===== src/rtl/rr_mux8_arbiter_pkg.sv =====
// ---------------------------------------------------------------------------
// rr_mux8_arbiter_pkg
//   Shared definitions for the 8-way round-robin mux arbiter: requester count,
//   select width and the two-state controller encoding.
// ---------------------------------------------------------------------------
package rr_mux8_arbiter_pkg;

    localparam int NREQ = 8;
    localparam int SELW = 3;

    typedef enum logic {
        ST_IDLE  = 1'b0,
        ST_GRANT = 1'b1
    } arb_state_e;

endpackage


===== src/rtl/rr_mux8_arbiter_mux8.sv =====
// ---------------------------------------------------------------------------
// mux8
//   Plain 8:1 N-bit combinational multiplexer for the arbiter datapath.
// Ports:
//   d0..d7  in  N     data inputs
//   s       in  SELW  select
//   y       out N     selected data
// ---------------------------------------------------------------------------
module mux8
    import rr_mux8_arbiter_pkg::*;
#(
    parameter int N = 32
) (
    input  logic [N-1:0]    d0,
    input  logic [N-1:0]    d1,
    input  logic [N-1:0]    d2,
    input  logic [N-1:0]    d3,
    input  logic [N-1:0]    d4,
    input  logic [N-1:0]    d5,
    input  logic [N-1:0]    d6,
    input  logic [N-1:0]    d7,
    input  logic [SELW-1:0] s,
    output logic [N-1:0]    y
);

    always_comb begin
        case (s)
            3'd0:    y = d0;
            3'd1:    y = d1;
            3'd2:    y = d2;
            3'd3:    y = d3;
            3'd4:    y = d4;
            3'd5:    y = d5;
            3'd6:    y = d6;
            default: y = d7;
        endcase
    end

endmodule


===== src/rtl/rr_mux8_arbiter.sv =====
// ---------------------------------------------------------------------------
// rr_mux8_arbiter
//   Round-robin arbiter and sequencer in front of a shared 8:1 N-bit mux.
//   One requester at a time is granted; its beats are moved to the consumer
//   with a valid/ready handshake. A grant ends on a last beat, after BURST
//   beats (BURST=0: unlimited) or when the requester withdraws. Every grant
//   is followed by exactly one IDLE cycle.
// Ports:
//   clk        in   1     clock, rising edge
//   reset      in   1     asynchronous, active-high reset
//   req        in   8     per-requester beat valid
//   last       in   8     per-requester end-of-packet flag
//   din        in   8*N   flattened data, requester i owns din[i*N +: N]
//   out_ready  in   1     downstream accepts a beat
//   out_valid  out  1     out_data holds a valid beat
//   out_data   out  N     data of the selected requester
//   sel        out  3     registered index of the granted requester
//   ack        out  8     one-hot beat-consumed strobe
//   busy       out  1     controller is in GRANT
// ---------------------------------------------------------------------------
module rr_mux8_arbiter
    import rr_mux8_arbiter_pkg::*;
#(
    parameter int N     = 32,
    parameter int BURST = 4
) (
    input  logic                clk,
    input  logic                reset,
    input  logic [NREQ-1:0]     req,
    input  logic [NREQ-1:0]     last,
    input  logic [NREQ*N-1:0]   din,
    input  logic                out_ready,
    output logic                out_valid,
    output logic [N-1:0]        out_data,
    output logic [SELW-1:0]     sel,
    output logic [NREQ-1:0]     ack,
    output logic                busy
);

    // Counter width clog2(BURST)+1; it saturates rather than wraps, which
    // matters only in unlimited mode (BURST=0).
    localparam int              CNTW     = $clog2(BURST) + 1;
    localparam logic [CNTW-1:0] CNT_LAST = CNTW'(BURST - 1);
    localparam logic [CNTW-1:0] CNT_MAX  = '1;

    arb_state_e      state_q, state_d;
    logic [SELW-1:0] ptr_q,   ptr_d;
    logic [SELW-1:0] sel_q,   sel_d;
    logic [CNTW-1:0] cnt_q,   cnt_d;

    logic xfer;
    logic rel;

    // First requesting index scanning circularly from p. Only meaningful
    // when r is non-zero; the caller guarantees that.
    function automatic logic [SELW-1:0] rr_pick(input logic [NREQ-1:0] r,
                                                input logic [SELW-1:0] p);
        logic [SELW-1:0] idx;
        logic            found;
        rr_pick = p;
        found   = 1'b0;
        for (int i = 0; i < NREQ; i++) begin
            idx = p + SELW'(i);
            if (!found && r[idx]) begin
                rr_pick = idx;
                found   = 1'b1;
            end
        end
    endfunction

    always_comb begin
        // NOTE: every signal gets a default first so no path leaves it
        // unassigned; an unassigned path would infer a latch.
        state_d   = state_q;
        ptr_d     = ptr_q;
        sel_d     = sel_q;
        cnt_d     = cnt_q;
        rel       = 1'b0;
        ack       = '0;

        // Output decode uses the registered state only, so an asynchronous
        // reset drops out_valid/ack without waiting for a clock edge.
        out_valid = (state_q == ST_GRANT) && req[sel_q];
        xfer      = out_valid && out_ready;
        ack[sel_q] = xfer;

        case (state_q)
            ST_IDLE: begin
                // Requests seen during GRANT are only considered here, which
                // also produces the mandatory one-cycle bubble between grants.
                if (|req) begin
                    sel_d   = rr_pick(req, ptr_q);
                    cnt_d   = '0;
                    state_d = ST_GRANT;
                end
            end
            ST_GRANT: begin
                rel = !req[sel_q] ||
                      (xfer && (last[sel_q] || ((BURST != 0) && (cnt_q == CNT_LAST))));
                if (rel) begin
                    state_d = ST_IDLE;
                    ptr_d   = sel_q + SELW'(1);   // 7 wraps to 0 naturally
                    cnt_d   = '0;
                end else if (xfer && (cnt_q != CNT_MAX)) begin
                    cnt_d   = cnt_q + CNTW'(1);
                end
            end
            default: state_d = ST_IDLE;
        endcase
    end

    // NOTE: state registers use non-blocking assignments so every flop
    // samples its _d value from the same pre-edge snapshot.
    always_ff @(posedge clk or posedge reset) begin
        if (reset) begin
            state_q <= ST_IDLE;
            ptr_q   <= '0;
            sel_q   <= '0;
            cnt_q   <= '0;
        end else begin
            state_q <= state_d;
            ptr_q   <= ptr_d;
            sel_q   <= sel_d;
            cnt_q   <= cnt_d;
        end
    end

    assign sel  = sel_q;
    assign busy = (state_q == ST_GRANT);

    mux8 #(.N(N)) u_mux8 (
        .d0 (din[0*N +: N]),
        .d1 (din[1*N +: N]),
        .d2 (din[2*N +: N]),
        .d3 (din[3*N +: N]),
        .d4 (din[4*N +: N]),
        .d5 (din[5*N +: N]),
        .d6 (din[6*N +: N]),
        .d7 (din[7*N +: N]),
        .s  (sel_q),
        .y  (out_data)
    );

endmodule


===== config.mk =====
export PLATFORM = ihp-sg13g2
export DESIGN_NAME = rr_mux8_arbiter
export DESIGN_NICKNAME = d
export VERILOG_FILES = /design/src/rtl/rr_mux8_arbiter_pkg.sv /design/src/rtl/rr_mux8_arbiter_mux8.sv /design/src/rtl/rr_mux8_arbiter.sv
export SDC_FILE = /design/constraint.sdc
export NUM_CORES = 1
export LEC_CHECK = 0
export BUFFER_PORTS_ARGS = -buffer_cell sg13g2_buf_2
export CORE_ASPECT_RATIO = 0.7
export CORE_MARGIN = 20
export CORE_UTILIZATION = 44
export DETAILED_ROUTE_END_ITERATION = 12
export PLACE_DENSITY = 0.95
export SETUP_SLACK_MARGIN = 0.4
export SYNTH_ARGS = -nofsm -noshare
export SYNTH_HDL_FRONTEND = slang
export SYNTH_SLANG_ARGS = --single-unit

===== constraint.sdc =====
create_clock -name clk -period 2.75 [get_ports clk]
set_input_delay 0.55 -clock clk [delete_from_list [all_inputs] [get_ports clk]]
set_output_delay 0.55 -clock clk [all_outputs]
set_load 0.05 [all_outputs]

==> results_tabular.tex, run 1 <==
\begin{tabular}{lr}
\hline
Metric & Value \\
\hline
\multicolumn{2}{l}{\textbf{STA}} \\
\quad Final setup violating endpoints & 0 \\
\quad Share of the cycle needed by the critical path after routing & 0.8169 \\
\quad Final number of hold-violating endpoints & 0 \\
\quad Number of max-fanout violations in the final report & 0 \\
\quad Worst-case setup margin in the final layout & 0.5035 ns \\
\quad Relative slew slack & 0.8472 \\
\quad Fmax & 445.1 MHz \\
\quad RSZ-0062 raised after global routing & false \\
\quad Worst Tran Pin Value & 0.3832 ns \\
\quad Shortest clock period the worst path allows after layout & 2.247 ns \\
\quad Slew Viols, Final & 0 \\
\quad Clock skew after layout & 0.002470 ns \\
\quad Final-layout setup total negative slack & 0 ns \\
\multicolumn{2}{l}{\textbf{Die}} \\
\quad Die area & 22400 um\^{}2 \\
\quad Die width & 170.5 um \\
\quad Num ports & 320 \\
\quad Effective utilization at floorplan & 0.4640 \\
\quad Std-Cell Core Area & 11310 um\^{}2 \\
\quad Std-Cell Rows & 23 \\
\quad Vert. Die Dim & 131.4 um \\
\quad Total number of tap cells & 0 \\
\multicolumn{2}{l}{\textbf{Global route}} \\
\quad Number of global-route vias before repair & 4911 \\
\quad GRT Overall Usage & 0.1645 \\
\quad Residual overflow from global routing & 0 \\
\quad Wire length of the first global-routing pass & 39900 um \\
\quad Maximum number of pins on one net before global-route repair & 9 \\
\quad Number of antenna violations at the first check in global routing & 0 \\
\multicolumn{2}{l}{\textbf{Finish}} \\
\quad Final net count & 1023 \\
\quad Post-synthesis to final-layout area growth & 53.56\% \\
\quad Ratio of cells with drive above 1 in the final layout & 0.4491 \\
\quad Total inserted antenna cells & 0 \\
\multicolumn{2}{l}{\textbf{Setup path}} \\
\quad Flop2flop setup slack & 0.61 ns \\
\quad Critical register-to-register path startpoint & ptr\_q[1] \\
\quad Endpoint arrival time on the critical path & 1.70 ns \\
\quad Logic depth of the worst register-to-register path & 11 \\
\quad Crit path from & sel[2] \\
\quad Critical Path Max Stage Delay & 0.27 ns \\
\quad Worst flop-to-flop path endpoint & sel[1] \\
\quad Biggest fanout along the worst timing path & 8 \\
\quad Capture point of the critical path & out\_data[31] \\
\quad Library cell contributing the largest single delay on the critical path & sg13g2\_dfrbpq\_1 \\
\quad Type of origin of the critical path & flip-flop \\
\quad Number of cells on the critical path & 7 \\
\quad Worst setup EP type & primary output \\
\quad Sequence of cells on the critical path & buf\_2, buf\_1, nor2\_1, buf\_1, a22oi\_1, nand4\_1, buf\_2 \\
\quad Endpoint required time on the critical path & 2.20 ns \\
\quad Worst path bufs/invs & 4 \\
\quad Critical setup path kind & flip-flop to primary output \\
\quad Family with the most delay on the worst path & buffers and inverters \\
\multicolumn{2}{l}{\textbf{Clock tree}} \\
\quad Post-CTS Hold Buffers & 0 \\
\quad Clock Tree Root & sg13g2\_buf\_4 \\
\quad Clock transition at the registers of the reported paths & 0.04 ns \\
\quad Num Clock Sinks & 10 \\
\quad Number of levels the H-tree was split into & 1 \\
\quad Number of buffers created by CTS & 3 \\
\quad Buffer levels on the longest clock path & 2 \\
\quad Clock network latency to the later pin of the worst-skew pair & 0.17 ns \\
\quad CTS tree & done \\
\multicolumn{2}{l}{\textbf{Synthesis}} \\
\quad Post-synthesis instance area & 5247 um\^{}2 \\
\quad Synth unique cells & 31 \\
\quad Number of synthesized register bits & 10 \\
\quad Synth warnings & 1 \\
\quad Synthesized Nets & 696 \\
\quad Sequential share of the synthesized area & 0.09344 \\
\quad Synth Instances & 421 \\
\quad Mean instance size in the synthesized netlist & 12.46 um\^{}2 \\
\multicolumn{2}{l}{\textbf{Detailed routing}} \\
\quad Post-Route WL & 28840 um \\
\quad Via count & 5327 \\
\quad Drt via density & 7.141 \\
\quad Routed length per instance & 38.66 um \\
\quad Routed Antenna Nets & 0 \\
\quad Initial DRT Pass Iterations & 5 \\
\quad Initial drt markers & 573 \\
\quad DRC violations left & 0 \\
\multicolumn{2}{l}{\textbf{Pwr}} \\
\quad Largest vdd supply drop & 8.694 mV \\
\quad Static Leak & 260.8 nW \\
\quad Total power divided by cell area & 477.9 nW/um\^{}2 \\
\multicolumn{2}{l}{\textbf{Place}} \\
\quad Worst-case setup slack after placement & 0.5268 ns \\
\quad IO Port Bufs & 319 \\
\quad Half-perimeter wire length after detailed placement & 25810 um \\
\quad Final RePlAce weighted congestion & 0.6882 \\
\multicolumn{2}{l}{\textbf{Outcome}} \\
\quad Outcome & finished, final reports clean \\
\multicolumn{2}{l}{\textbf{Hold path}} \\
\quad Type of the most critical hold path & flip-flop to flip-flop \\
\multicolumn{2}{l}{\textbf{Flow run}} \\
\quad Number of maximum-capacitance constraint violations & 0 \\
\hline
\end{tabular}
## cell usage after synthesis (all sizes together)
master	n	area [um^2]
xnor2	4	58.06
mux4	15	571.5
a22oi	112	1215
nand2b	10	90.72
or2	1	9.072
a21oi	18	163.3
nor2b	16	145.2
nand4	31	337.5
nand3	8	72.58
nand2	23	166.9
and2	14	127.0
nor2	12	87.09
a221oi	15	217.7
inv	10	54.43
mux2	21	382.8
nor4	2	21.77
and3	3	38.10
o21ai	23	208.7
or3	2	25.40
dfrbpq	10	489.9
and4	3	43.55
xor2	2	29.03
a21o	2	25.40
nand3b	2	25.40
buf	59	609.6
nor3	3	27.22
## registers in the layout (all words and copies together) (netlist names)
name   cells
busy       1
cnt_q      3
ptr_q      3
sel        3
## cell families after synthesis
| kind of cell | share of synthesized area |
|---|---|
| xor gates and xnor gates | 0.01661 |
| muxes | 0.1820 |
| buffers and inverters | 0.1267 |
| and+or+nand+nor | 0.2322 |
| AOI/OAI and AO/OA | 0.3491 |
| DFF | 0.09344 |
## power breakdown
group          switching (mW)  total [mW]  internal, mW
logic                    2.18        3.43          1.26
registers              0.0637       0.346         0.283
clock network          0.0304      0.0705        0.0400
## routing by layer
metal | GRT usage | wire length, um | vias up
Metal1 | - | - | 2345
Metal2 | 0.4077 | 13460 | 2542
Metal3 | 0.2443 | 12090 | 427
Metal4 | 0.02422 | 3111 | 13
Metal5 | 0.002231 | 173 | -
## final cells by class
| type | count | area (um^2) |
|---|---|---|
| Clock buffer | 3 | 43.55 |
| Timing Repair Buffer | 381 | 3362 |
| Fill cell | 583 | 3251 |
| Multi-Input combinational cell | 342 | 4108 |
| Sequential cell | 10 | 489.9 |
| Inverter | 10 | 54.43 |
## layout by cell type (no fill, tap or decap), drive strengths merged
cell,count
a21o,2
and2,14
and3,3
a221oi,15
dfrbpq,10
nand2,23
a21oi,18
xor2,2
nor4,2
buf,384
nand4,31
mux2,21
nand3b,2
a22oi,112
mux4,15
nor2b,16
nor3,3
nor2,12
xnor2,4
nand3,8
or2,1
inv,10
nand2b,10
o21ai,23
and4,3
or3,2
## worst min path at each step
stage / startpoint / end / slack (ns) / cells after the start
global route: cnt_q[2] / cnt_q[2] / 0.33 / 1
floorplan: cnt_q[2] / cnt_q[2] / 0.27 / 1
detailed placement: cnt_q[2] / cnt_q[2] / 0.30 / 1
global placement: cnt_q[2] / cnt_q[2] / 0.29 / 1
finish: cnt_q[2] / cnt_q[2] / 0.31 / 1
CTS: cnt_q[2] / cnt_q[2] / 0.32 / 1
## timing repair
action,CTS,global route
endpoints found under the setup margin,0,27
setup buffers,0,3
resized for setup,0,10
## worst register-to-register path, stage delays in order, from the launching register on
cell             delay (ns)
sg13g2_dfrbpq_1        0.31
sg13g2_buf_1           0.21
sg13g2_buf_1           0.18
sg13g2_nand2_1         0.13
sg13g2_xnor2_1         0.20
sg13g2_a22oi_1         0.15
sg13g2_buf_2           0.15
sg13g2_nand3_1         0.16
sg13g2_o21ai_1         0.19
sg13g2_a221oi_1        0.13
sg13g2_xor2_1          0.12
sg13g2_o21ai_1         0.09
## per-stage QoR
stage               power [mW]  instances  cell area, um^2  hold slack (ns)  utilization
detailed placement       3.663        740             7962           0.3027       0.7040
finish                   3.851        746             8058           0.3081       0.7125
CTS                      3.740        743             8005           0.3155       0.7078
global route             4.023        746             8058           0.3265       0.7125
floorplan                2.795        421             5247           0.2667            -
global placement         3.566        740             7962           0.2877       0.7040
Power figures use the tool's default switching activity.
==> inputs of run 2 (changes only) <==
Settings changed: ABC_AREA set to 1, CORE_UTILIZATION 44 to 38, PLACE_DENSITY 0.95 to 0.94.
Clock period 2.75 ns to 2.3 ns, I/O delays scaled along.
==> results_tabular.tex, run 2 <==
\begin{tabular}{lr}
\hline
Metric & Value \\
\hline
\multicolumn{2}{l}{\textbf{Outcome}} \\
\quad Outcome & finished, final reports clean (unchanged) \\
\multicolumn{2}{l}{\textbf{STA}} \\
\quad Slew Viols, Final & 0 (unchanged) \\
\quad Worst-case setup margin in the final layout & 0.4527 ns (was 0.5035 ns) \\
\quad Share of the cycle needed by the critical path after routing & 0.8032 \\
\quad Worst Tran Pin Value & 0.2710 ns (was 0.3832 ns) \\
\quad Final hold slack & 0.3410 ns (was 0.3081 ns) \\
\quad Final-layout setup total negative slack & 0 ns (unchanged) \\
\quad Fmax & 541.3 MHz \\
\quad Shortest clock period the worst path allows after layout & 1.847 ns \\
\quad Relative slew slack & 0.8919 (was 0.8472) \\
\quad Clock skew after layout & 0.005032 ns (was 0.002470 ns) \\
\quad Final number of hold-violating endpoints & 0 (unchanged) \\
\quad RSZ-0062 raised after global routing & true (was false) \\
\quad Number of max-fanout violations in the final report & 0 (unchanged) \\
\quad Final setup violating endpoints & 0 (unchanged) \\
\multicolumn{2}{l}{\textbf{Setup path}} \\
\quad Crit path from & sel[0] (was sel[2]) \\
\quad Number of cells on the critical path & 10 (was 7) \\
\quad Logic depth of the worst register-to-register path & 13 (was 11) \\
\quad Worst flop-to-flop path endpoint & sel[1] (unchanged) \\
\quad Biggest fanout along the worst timing path & 6 (was 8) \\
\quad Critical register-to-register path startpoint & ptr\_q[1] (unchanged) \\
\quad Critical setup path kind & flip-flop to primary output (unchanged) \\
\quad Worst path bufs/invs & 6 (was 4) \\
\quad Flop2flop setup slack & 0.52 ns (was 0.61 ns) \\
\quad Endpoint required time on the critical path & 1.84 ns (was 2.20 ns) \\
\quad Type of origin of the critical path & flip-flop (unchanged) \\
\quad Capture point of the critical path & out\_data[17] (was out\_data[31]) \\
\quad Library cell contributing the largest single delay on the critical path & sg13g2\_dfrbpq\_2 (was sg13g2\_dfrbpq\_1) \\
\quad Endpoint arrival time on the critical path & 1.39 ns (was 1.70 ns) \\
\quad Sequence of cells on the critical path & inv\_1, nor2\_2, inv\_1, nor2\_2, buf\_2, buf\_1, buf\_1, a22oi\_1, nand4\_1, buf\_2 (was buf\_2, buf\_1, nor2\_1, buf\_1, a22oi\_1, nand4\_1, buf\_2) \\
\quad Critical Path Max Stage Delay & 0.24 ns (was 0.27 ns) \\
\quad Worst setup EP type & primary output (unchanged) \\
\quad Family with the most delay on the worst path & buffers and inverters (unchanged) \\
\multicolumn{2}{l}{\textbf{Synthesis}} \\
\quad Library cell with the largest summed area after synthesis & sg13g2\_a22oi\_1 (unchanged) \\
\quad Synth unique cells & 29 (was 31) \\
\quad Most frequently used flop master after synthesis & sg13g2\_dfrbpq\_1 (unchanged) \\
\quad Post-synthesis instance area & 4394 um\^{}2 (was 5247 um\^{}2) \\
\quad Most instantiated cells after synthesis & sg13g2\_a22oi\_1, sg13g2\_nand2\_1, sg13g2\_nand4\_1, sg13g2\_nand3\_1, sg13g2\_buf\_1 (was sg13g2\_a22oi\_1, sg13g2\_buf\_1, sg13g2\_nand4\_1, sg13g2\_nand2\_1, sg13g2\_o21ai\_1) \\
\quad Mean instance size in the synthesized netlist & 10.56 um\^{}2 (was 12.46 um\^{}2) \\
\quad Synthesized Nets & 691 (was 696) \\
\quad Fraction of post-synthesis cell area in the top cell type by area & 0.3287 (was 0.2317) \\
\quad Synth warnings & 1 (unchanged) \\
\quad Sequential share of the synthesized area & 0.1116 (was 0.09344) \\
\quad Dominant cell by count in the synthesized netlist & sg13g2\_a22oi\_1 (unchanged) \\
\quad Leading cell types by total area after synthesis & sg13g2\_a22oi\_1, sg13g2\_dfrbpq\_1, sg13g2\_nand2\_1 (was sg13g2\_a22oi\_1, sg13g2\_mux4\_1, sg13g2\_dfrbpq\_1) \\
\quad Chip area estimate from yosys synthesis & 4389 um\^{}2 \\
\quad Synth Instances & 416 (was 421) \\
\quad Number of synthesized register bits & 10 (unchanged) \\
\multicolumn{2}{l}{\textbf{Pwr}} \\
\quad Cell-internal power & 1.736 mW (was 1.580 mW) \\
\quad Static Leak & 279.2 nW (was 260.8 nW) \\
\quad Clock Power Share & 0.019 (was 0.018) \\
\quad Total power consumption of the routed design & 4.530 mW (was 3.851 mW) \\
\quad Combinational Power Share & 0.887 (was 0.892) \\
\quad Fraction of power spent switching nets & 0.6167 (was 0.5897) \\
\quad Flop pwr share & 0.094 (was 0.090) \\
\quad Largest vdd supply drop & 10.34 mV (was 8.694 mV) \\
\quad Total power divided by cell area & 593.9 nW/um\^{}2 (was 477.9 nW/um\^{}2) \\
\quad Power dissipated by switching net loads & 2.794 mW (was 2.271 mW) \\
\multicolumn{2}{l}{\textbf{Place}} \\
\quad Worst-case setup slack after placement & 0.3334 ns (was 0.5268 ns) \\
\quad Final RePlAce weighted congestion & 0.6811 (was 0.6882) \\
\quad IO Port Bufs & 319 (unchanged) \\
\quad Half-perimeter wire length after detailed placement & 23590 um (was 25810 um) \\
\multicolumn{2}{l}{\textbf{Die}} \\
\quad Std-Cell Core Area & 11140 um\^{}2 (was 11310 um\^{}2) \\
\quad Die width & 168.5 um (was 170.5 um) \\
\quad Total number of tap cells & 0 (unchanged) \\
\quad Num ports & 320 (unchanged) \\
\quad Die area & 21900 um\^{}2 (was 22400 um\^{}2) \\
\quad Effective utilization at floorplan & 0.3944 (was 0.4640) \\
\quad Vert. Die Dim & 130.0 um (was 131.4 um) \\
\quad Std-Cell Rows & 23 (unchanged) \\
\multicolumn{2}{l}{\textbf{Clock tree}} \\
\quad Num Clock Sinks & 10 (unchanged) \\
\quad Post-CTS Hold Buffers & 0 (unchanged) \\
\quad CTS tree & done (unchanged) \\
\quad Clock Tree Root & sg13g2\_buf\_4 (unchanged) \\
\quad Number of buffers created by CTS & 3 (unchanged) \\
\quad Clock network latency to the later pin of the worst-skew pair & 0.17 ns (about the same) \\
\quad Clock transition at the registers of the reported paths & 0.04 ns (about the same) \\
\quad Number of levels the H-tree was split into & 1 (unchanged) \\
\quad Buffer levels on the longest clock path & 2 (unchanged) \\
\multicolumn{2}{l}{\textbf{Global route}} \\
\quad Number of global-route vias before repair & 4761 (was 4911) \\
\quad Residual overflow from global routing & 0 (unchanged) \\
\quad Number of antenna violations at the first check in global routing & 0 (unchanged) \\
\quad Maximum number of pins on one net before global-route repair & 9 (unchanged) \\
\quad Wire length of the first global-routing pass & 37500 um (was 39900 um) \\
\quad GRT Overall Usage & 0.1541 (was 0.1645) \\
\multicolumn{2}{l}{\textbf{Finish}} \\
\quad Ratio of cells with drive above 1 in the final layout & 0.5059 (was 0.4491) \\
\quad Leading cell types in the layout, fill and taps excluded & sg13g2\_buf\_2, sg13g2\_a22oi\_1, sg13g2\_nand2\_1 (was sg13g2\_buf\_2, sg13g2\_a22oi\_1, sg13g2\_buf\_1) \\
\quad Post-synthesis to final-layout area growth & 73.58\% (was 53.56\%) \\
\quad Most frequent standard cell in the layout excluding fill and tap cells & sg13g2\_buf\_2 (unchanged) \\
\quad Reg area & 495.3 um\^{}2 (was 489.9 um\^{}2) \\
\quad Total inserted antenna cells & 0 (unchanged) \\
\quad Area occupied by multi-input gates & 3436 um\^{}2 (was 4108 um\^{}2) \\
\quad Fillers & 593 (was 583) \\
\quad Final net count & 1044 (was 1023) \\
\quad Fraction of the core area covered by cells at the end of the flow & 0.6846 (was 0.7125) \\
\multicolumn{2}{l}{\textbf{Hold path}} \\
\quad Type of the most critical hold path & flip-flop to flip-flop (unchanged) \\
\quad Hold Crit Depth & 2 (was 1) \\
\multicolumn{2}{l}{\textbf{Detailed routing}} \\
\quad Initial drt markers & 741 (was 573) \\
\quad Post-Route WL & 26750 um (was 28840 um) \\
\quad Routed length per instance & 34.87 um (was 38.66 um) \\
\quad Drt via density & 6.837 (was 7.141) \\
\quad Routed Antenna Nets & 0 (unchanged) \\
\quad Initial DRT Pass Iterations & 5 (unchanged) \\
\quad DRC violations left & 0 (unchanged) \\
\quad Via count & 5244 (was 5327) \\
\multicolumn{2}{l}{\textbf{Flow run}} \\
\quad Number of maximum-capacitance constraint violations & 0 (unchanged) \\
\hline
\end{tabular}
-- run 2: cell count changes after synthesis, sizes merged, moves of 10 or more --
cell	change
mux4	-15
o21ai	-11
nand3	+21
buf	-27
inv	+17
and2	-10
nand2	+51
mux2	-21
a22oi	+21
a221oi	-15
-- run 2: final cells by class --
type / count / share of cell area
repair buffers: 380 / 0.4567
multi-input cells: 347 / 0.4505
inverters: 27 / 0.02212
clock buffers: 3 / 0.005709
flip-flops and latches: 10 / 0.06494
-- run 2: worst min path at each step --
stage	end	slack, ns	startpoint
finish	cnt_q[1]	0.34	cnt_q[1]
global route	cnt_q[1]	0.36	cnt_q[1]
CTS	cnt_q[1]	0.34	cnt_q[1]
detailed placement	cnt_q[1]	0.33	cnt_q[1]
global placement	cnt_q[1]	0.31	cnt_q[1]
floorplan	cnt_q[1]	0.29	cnt_q[1]
-- run 2: logic make-up after synthesis --
group                  count (synthesis)  share of synthesized area
flip-flops                            10                     0.1116
buffers and inverters                 59                     0.1157
XOR/XNOR                               6                    0.01984
AO/OA/AOI/OAI                        158                     0.3837
AND/OR/NAND/NOR                      183                     0.3691
-- run 2: per-layer routing --
| layer | global-route usage | wire length [um] |
|---|---|---|
| Metal4 | 0.01503 | 2527 |
| Metal2 | 0.3882 | 12570 |
| Metal3 | 0.2331 | 11590 |
| Metal5 | 0 | 65 |
-- run 2: through the flow --
stage / area [um^2] / instances
after floorplan: 4394 / 416
after global placement: 7281 / 750
after detailed placement: 7281 / 750
after CTS: 7428 / 757
after global routing: 7628 / 767
final: 7628 / 767
-- run 2: worst min-delay path, stage by stage, from the launching register on --
cell             delay [ns]
sg13g2_dfrbpq_1        0.20
sg13g2_inv_1           0.04
sg13g2_o21ai_1         0.07
-- run 2: power groups by stage --
stage / combinational [mW] / sequential (mW) / clock, mW
6_report: 4.02 / 0.426 / 0.0867
5_1_grt: 4.25 / 0.434 / 0.0975
4_1_cts: 3.80 / 0.419 / 0.0869
3_5_place_dp: 3.74 / 0.413 / 0
3_3_place_gp: 3.63 / 0.407 / 0
2_1_floorplan: 2.64 / 0.442 / 0
-- run 2: repair_timing --
item / in CTS / in global routing
setup buffers: 4 / 10
endpoints found under the setup margin: 40 / 42
pin swaps: 1 / 7
gates resized for setup: 24 / 33
==> inputs of run 3 (changes only) <==
Settings changed: ABC_AREA 1 to 0, CORE_UTILIZATION 38 to 41.
Clock period 2.3 ns to 1.7 ns, I/O delays scaled along.
==> results_tabular.tex, run 3 (synthesis gave the netlist of run 1 again) <==
\begin{tabular}{lr}
\hline
Metric & Value \\
\hline
\multicolumn{2}{l}{\textbf{Place}} \\
\quad Final RePlAce weighted congestion & 0.7429 (was 0.6811) \\
\quad Placed Instances & 772 (was 750) \\
\quad IO Port Bufs & 319 (unchanged) \\
\quad Half-perimeter wire length after detailed placement & 26440 um (was 23590 um) \\
\quad Placed cell areas & 8354 um\^{}2 (was 7281 um\^{}2) \\
\multicolumn{2}{l}{\textbf{Finish}} \\
\quad Total inserted antenna cells & 0 (unchanged) \\
\quad Cell Count, Final, Fillers Out & 868 (was 767) \\
\quad Most frequent standard cell in the layout excluding fill and tap cells & sg13g2\_buf\_2 (unchanged) \\
\quad Fraction of the core area covered by cells at the end of the flow & 0.8769 (was 0.6846) \\
\quad Ratio of cells with drive above 1 in the final layout & 0.5357 (was 0.5059) \\
\quad Leading cell types in the layout, fill and taps excluded & sg13g2\_buf\_2, sg13g2\_a22oi\_1, sg13g2\_buf\_1 (was sg13g2\_buf\_2, sg13g2\_a22oi\_1, sg13g2\_nand2\_1) \\
\quad Post-synthesis to final-layout area growth & 104.5\% (was 73.58\%) \\
\quad Final net count & 1144 (was 1044) \\
\quad Final standard cell area without fillers & 10730 um\^{}2 (was 7628 um\^{}2) \\
\multicolumn{2}{l}{\textbf{Setup path}} \\
\quad Logic depth of the worst register-to-register path & 11 (was 13) \\
\quad Critical setup path kind & flip-flop to flip-flop (was flip-flop to primary output) \\
\quad Family with the most delay on the worst path & compound AO/OA/AOI/OAI gates (was buffers and inverters) \\
\quad Endpoint arrival time on the critical path & 2.29 ns (was 1.39 ns) \\
\quad Critical register-to-register path startpoint & ptr\_q[1] (unchanged) \\
\quad Biggest fanout along the worst timing path & 8 (was 6) \\
\quad Worst setup EP type & flip-flop (was primary output) \\
\quad Worst flop-to-flop path endpoint & sel[1] (unchanged) \\
\quad Crit path from & ptr\_q[1] (was sel[0]) \\
\quad Type of origin of the critical path & flip-flop (unchanged) \\
\quad Capture point of the critical path & sel[1] (was out\_data[17]) \\
\quad Flop2flop setup slack & -0.55 ns (was 0.52 ns) \\
\quad Library cell contributing the largest single delay on the critical path & sg13g2\_dfrbpq\_2 (unchanged) \\
\quad Endpoint required time on the critical path & 1.74 ns (was 1.84 ns) \\
\quad Sequence of cells on the critical path & buf\_2, nor2b\_1, a22oi\_1, and4\_1, nand3\_1, buf\_1, buf\_2, o21ai\_1, a221oi\_1, xor2\_1, o21ai\_1 (was inv\_1, nor2\_2, inv\_1, nor2\_2, buf\_2, buf\_1, buf\_1, a22oi\_1, nand4\_1, buf\_2) \\
\quad Number of cells on the critical path & 11 (was 10) \\
\quad Worst path bufs/invs & 3 (was 6) \\
\quad Critical Path Max Stage Delay & 0.29 ns (was 0.24 ns) \\
\multicolumn{2}{l}{\textbf{Global route}} \\
\quad Maximum number of pins on one net before global-route repair & 9 (unchanged) \\
\quad Number of global-route vias before repair & 5993 (was 4761) \\
\quad Residual overflow from global routing & 0 (unchanged) \\
\quad GRT Overall Usage & 0.1979 (was 0.1541) \\
\quad Number of antenna violations at the first check in global routing & 0 (unchanged) \\
\quad Wire length of the first global-routing pass & 50310 um (was 37500 um) \\
\multicolumn{2}{l}{\textbf{Die}} \\
\quad Num ports & 320 (unchanged) \\
\quad Die area & 23590 um\^{}2 (was 21900 um\^{}2) \\
\quad Total number of tap cells & 0 (unchanged) \\
\quad Vert. Die Dim & 134.7 um (was 130.0 um) \\
\quad Effective utilization at floorplan & 0.4288 (was 0.3944) \\
\quad Die width & 175.2 um (was 168.5 um) \\
\quad Std-Cell Core Area & 12240 um\^{}2 (was 11140 um\^{}2) \\
\quad Std-Cell Rows & 24 (was 23) \\
\multicolumn{2}{l}{\textbf{STA}} \\
\quad Slew Viols, Final & 0 (unchanged) \\
\quad Clock skew after layout & 0.009052 ns (was 0.005032 ns) \\
\quad Number of max-fanout violations in the final report & 0 (unchanged) \\
\quad Shortest clock period the worst path allows after layout & 2.252 ns \\
\quad Fmax & 444.0 MHz \\
\quad RSZ-0062 raised after global routing & true (unchanged) \\
\quad Final hold slack & 0.3105 ns (was 0.3410 ns) \\
\quad Final number of hold-violating endpoints & 0 (unchanged) \\
\quad Share of the cycle needed by the critical path after routing & 1.325 \\
\quad Final setup violating endpoints & 43 (was 0) \\
\quad Worst Tran Pin Value & 0.3501 ns (was 0.2710 ns) \\
\quad Relative slew slack & 0.8604 (was 0.8919) \\
\quad Worst-case setup margin in the final layout & -0.5524 ns (was 0.4527 ns) \\
\multicolumn{2}{l}{\textbf{Clock tree}} \\
\quad Buffer levels on the longest clock path & 2 (unchanged) \\
\quad CTS tree & done (unchanged) \\
\quad Number of levels the H-tree was split into & 1 (unchanged) \\
\quad Num Clock Sinks & 10 (unchanged) \\
\quad Clock Tree Root & sg13g2\_buf\_4 (unchanged) \\
\quad Number of buffers created by CTS & 3 (unchanged) \\
\quad Clock transition at the registers of the reported paths & 0.06 ns (was 0.04 ns) \\
\quad Post-CTS Hold Buffers & 0 (unchanged) \\
\quad Clock network latency to the later pin of the worst-skew pair & 0.20 ns (was 0.17 ns) \\
\multicolumn{2}{l}{\textbf{Pwr}} \\
\quad Largest vdd supply drop & 21.34 mV (was 10.34 mV) \\
\quad Total power divided by cell area & 916.2 nW/um\^{}2 (was 593.9 nW/um\^{}2) \\
\quad Static Leak & 266.7 nW (was 279.2 nW) \\
\multicolumn{2}{l}{\textbf{Detailed routing}} \\
\quad DRC violations left & 0 (unchanged) \\
\quad Via count & 7481 (was 5244) \\
\quad Drt via density & 8.619 (was 6.837) \\
\quad Initial DRT Pass Iterations & 7 (was 5) \\
\quad Initial drt markers & 1724 (was 741) \\
\quad Post-Route WL & 45260 um (was 26750 um) \\
\quad Routed length per instance & 52.14 um (was 34.87 um) \\
\quad Routed Antenna Nets & 0 (unchanged) \\
\multicolumn{2}{l}{\textbf{Hold path}} \\
\quad Type of the most critical hold path & flip-flop to flip-flop (unchanged) \\
\multicolumn{2}{l}{\textbf{Flow run}} \\
\quad Number of maximum-capacitance constraint violations & 0 (unchanged) \\
\multicolumn{2}{l}{\textbf{Outcome}} \\
\quad Outcome & finished with violations (was finished, final reports clean) \\
\quad Violated checks & setup timing \\
\hline
\end{tabular}
==> run 3: cell types whose count changed in the layout (fill, tap and decap cells not counted), moves of 21 or more <==
cell / delta
sg13g2_buf_1: +54
sg13g2_buf_4: +26
sg13g2_nand2_1: -43
sg13g2_buf_2: -23
sg13g2_nand3_1: -21
sg13g2_a22oi_1: -21
sg13g2_buf_8: +53
==> run 3: report_power, final <==
group / total, mW / internal (mW) / switching, mW
sequential: 0.580 / 0.467 / 0.113
clock: 0.160 / 0.0722 / 0.0879
combinational: 9.09 / 4.01 / 5.08
total: 9.83 / 4.55 / 5.28
==> run 3: routing by layer <==
layer,GRT usage,vias up,part of all wire,routed length (um)
Metal4,0.07003,274,0.23,10390
Metal1,-,2589,-,-
Metal5,0.0004448,-,0.034,1546
Metal3,0.2786,1275,0.37,16830
Metal2,0.4801,3343,0.36,16490
==> run 3: layout make-up <==
class | count | area, um^2
Fill cell | 254 | 1506
Multi-Input combinational cell | 342 | 4237
Timing Repair Buffer | 502 | 5877
Sequential cell | 10 | 499.0
Clock buffer | 4 | 50.80
Inverter | 10 | 67.13
==> run 3: worst min path at each step <==
stage	start	end	slack (ns)	cells after the start
2_1_floorplan	cnt_q[2]	cnt_q[2]	0.27	1
3_3_place_gp	cnt_q[2]	cnt_q[2]	0.28	1
3_5_place_dp	cnt_q[2]	cnt_q[2]	0.29	1
4_1_cts	cnt_q[2]	cnt_q[2]	0.30	1
5_1_grt	cnt_q[2]	cnt_q[2]	0.33	1
6_report	cnt_q[2]	cnt_q[2]	0.31	1
==> run 3: per-stage QoR <==
stage                     TNS (ns)  worst slack, ns  power (mW)
after floorplan                  0          0.04341       5.175
after global placement           0          0.01477       6.131
after detailed placement   -0.2092          -0.1063       6.328
after CTS                        0          0.05256       7.763
after global routing        -4.137          -0.5257       9.831
final                       -4.268          -0.5524       9.831
==> run 3: timing repair <==
| item | in CTS | in global routing |
|---|---|---|
| gates resized for setup | 158 | 73 |
| pin swaps | 62 | 58 |
| gates cloned | 0 | 0 |
| setup endpoints to repair | 50 | 51 |
| setup buffers | 51 | 41 |
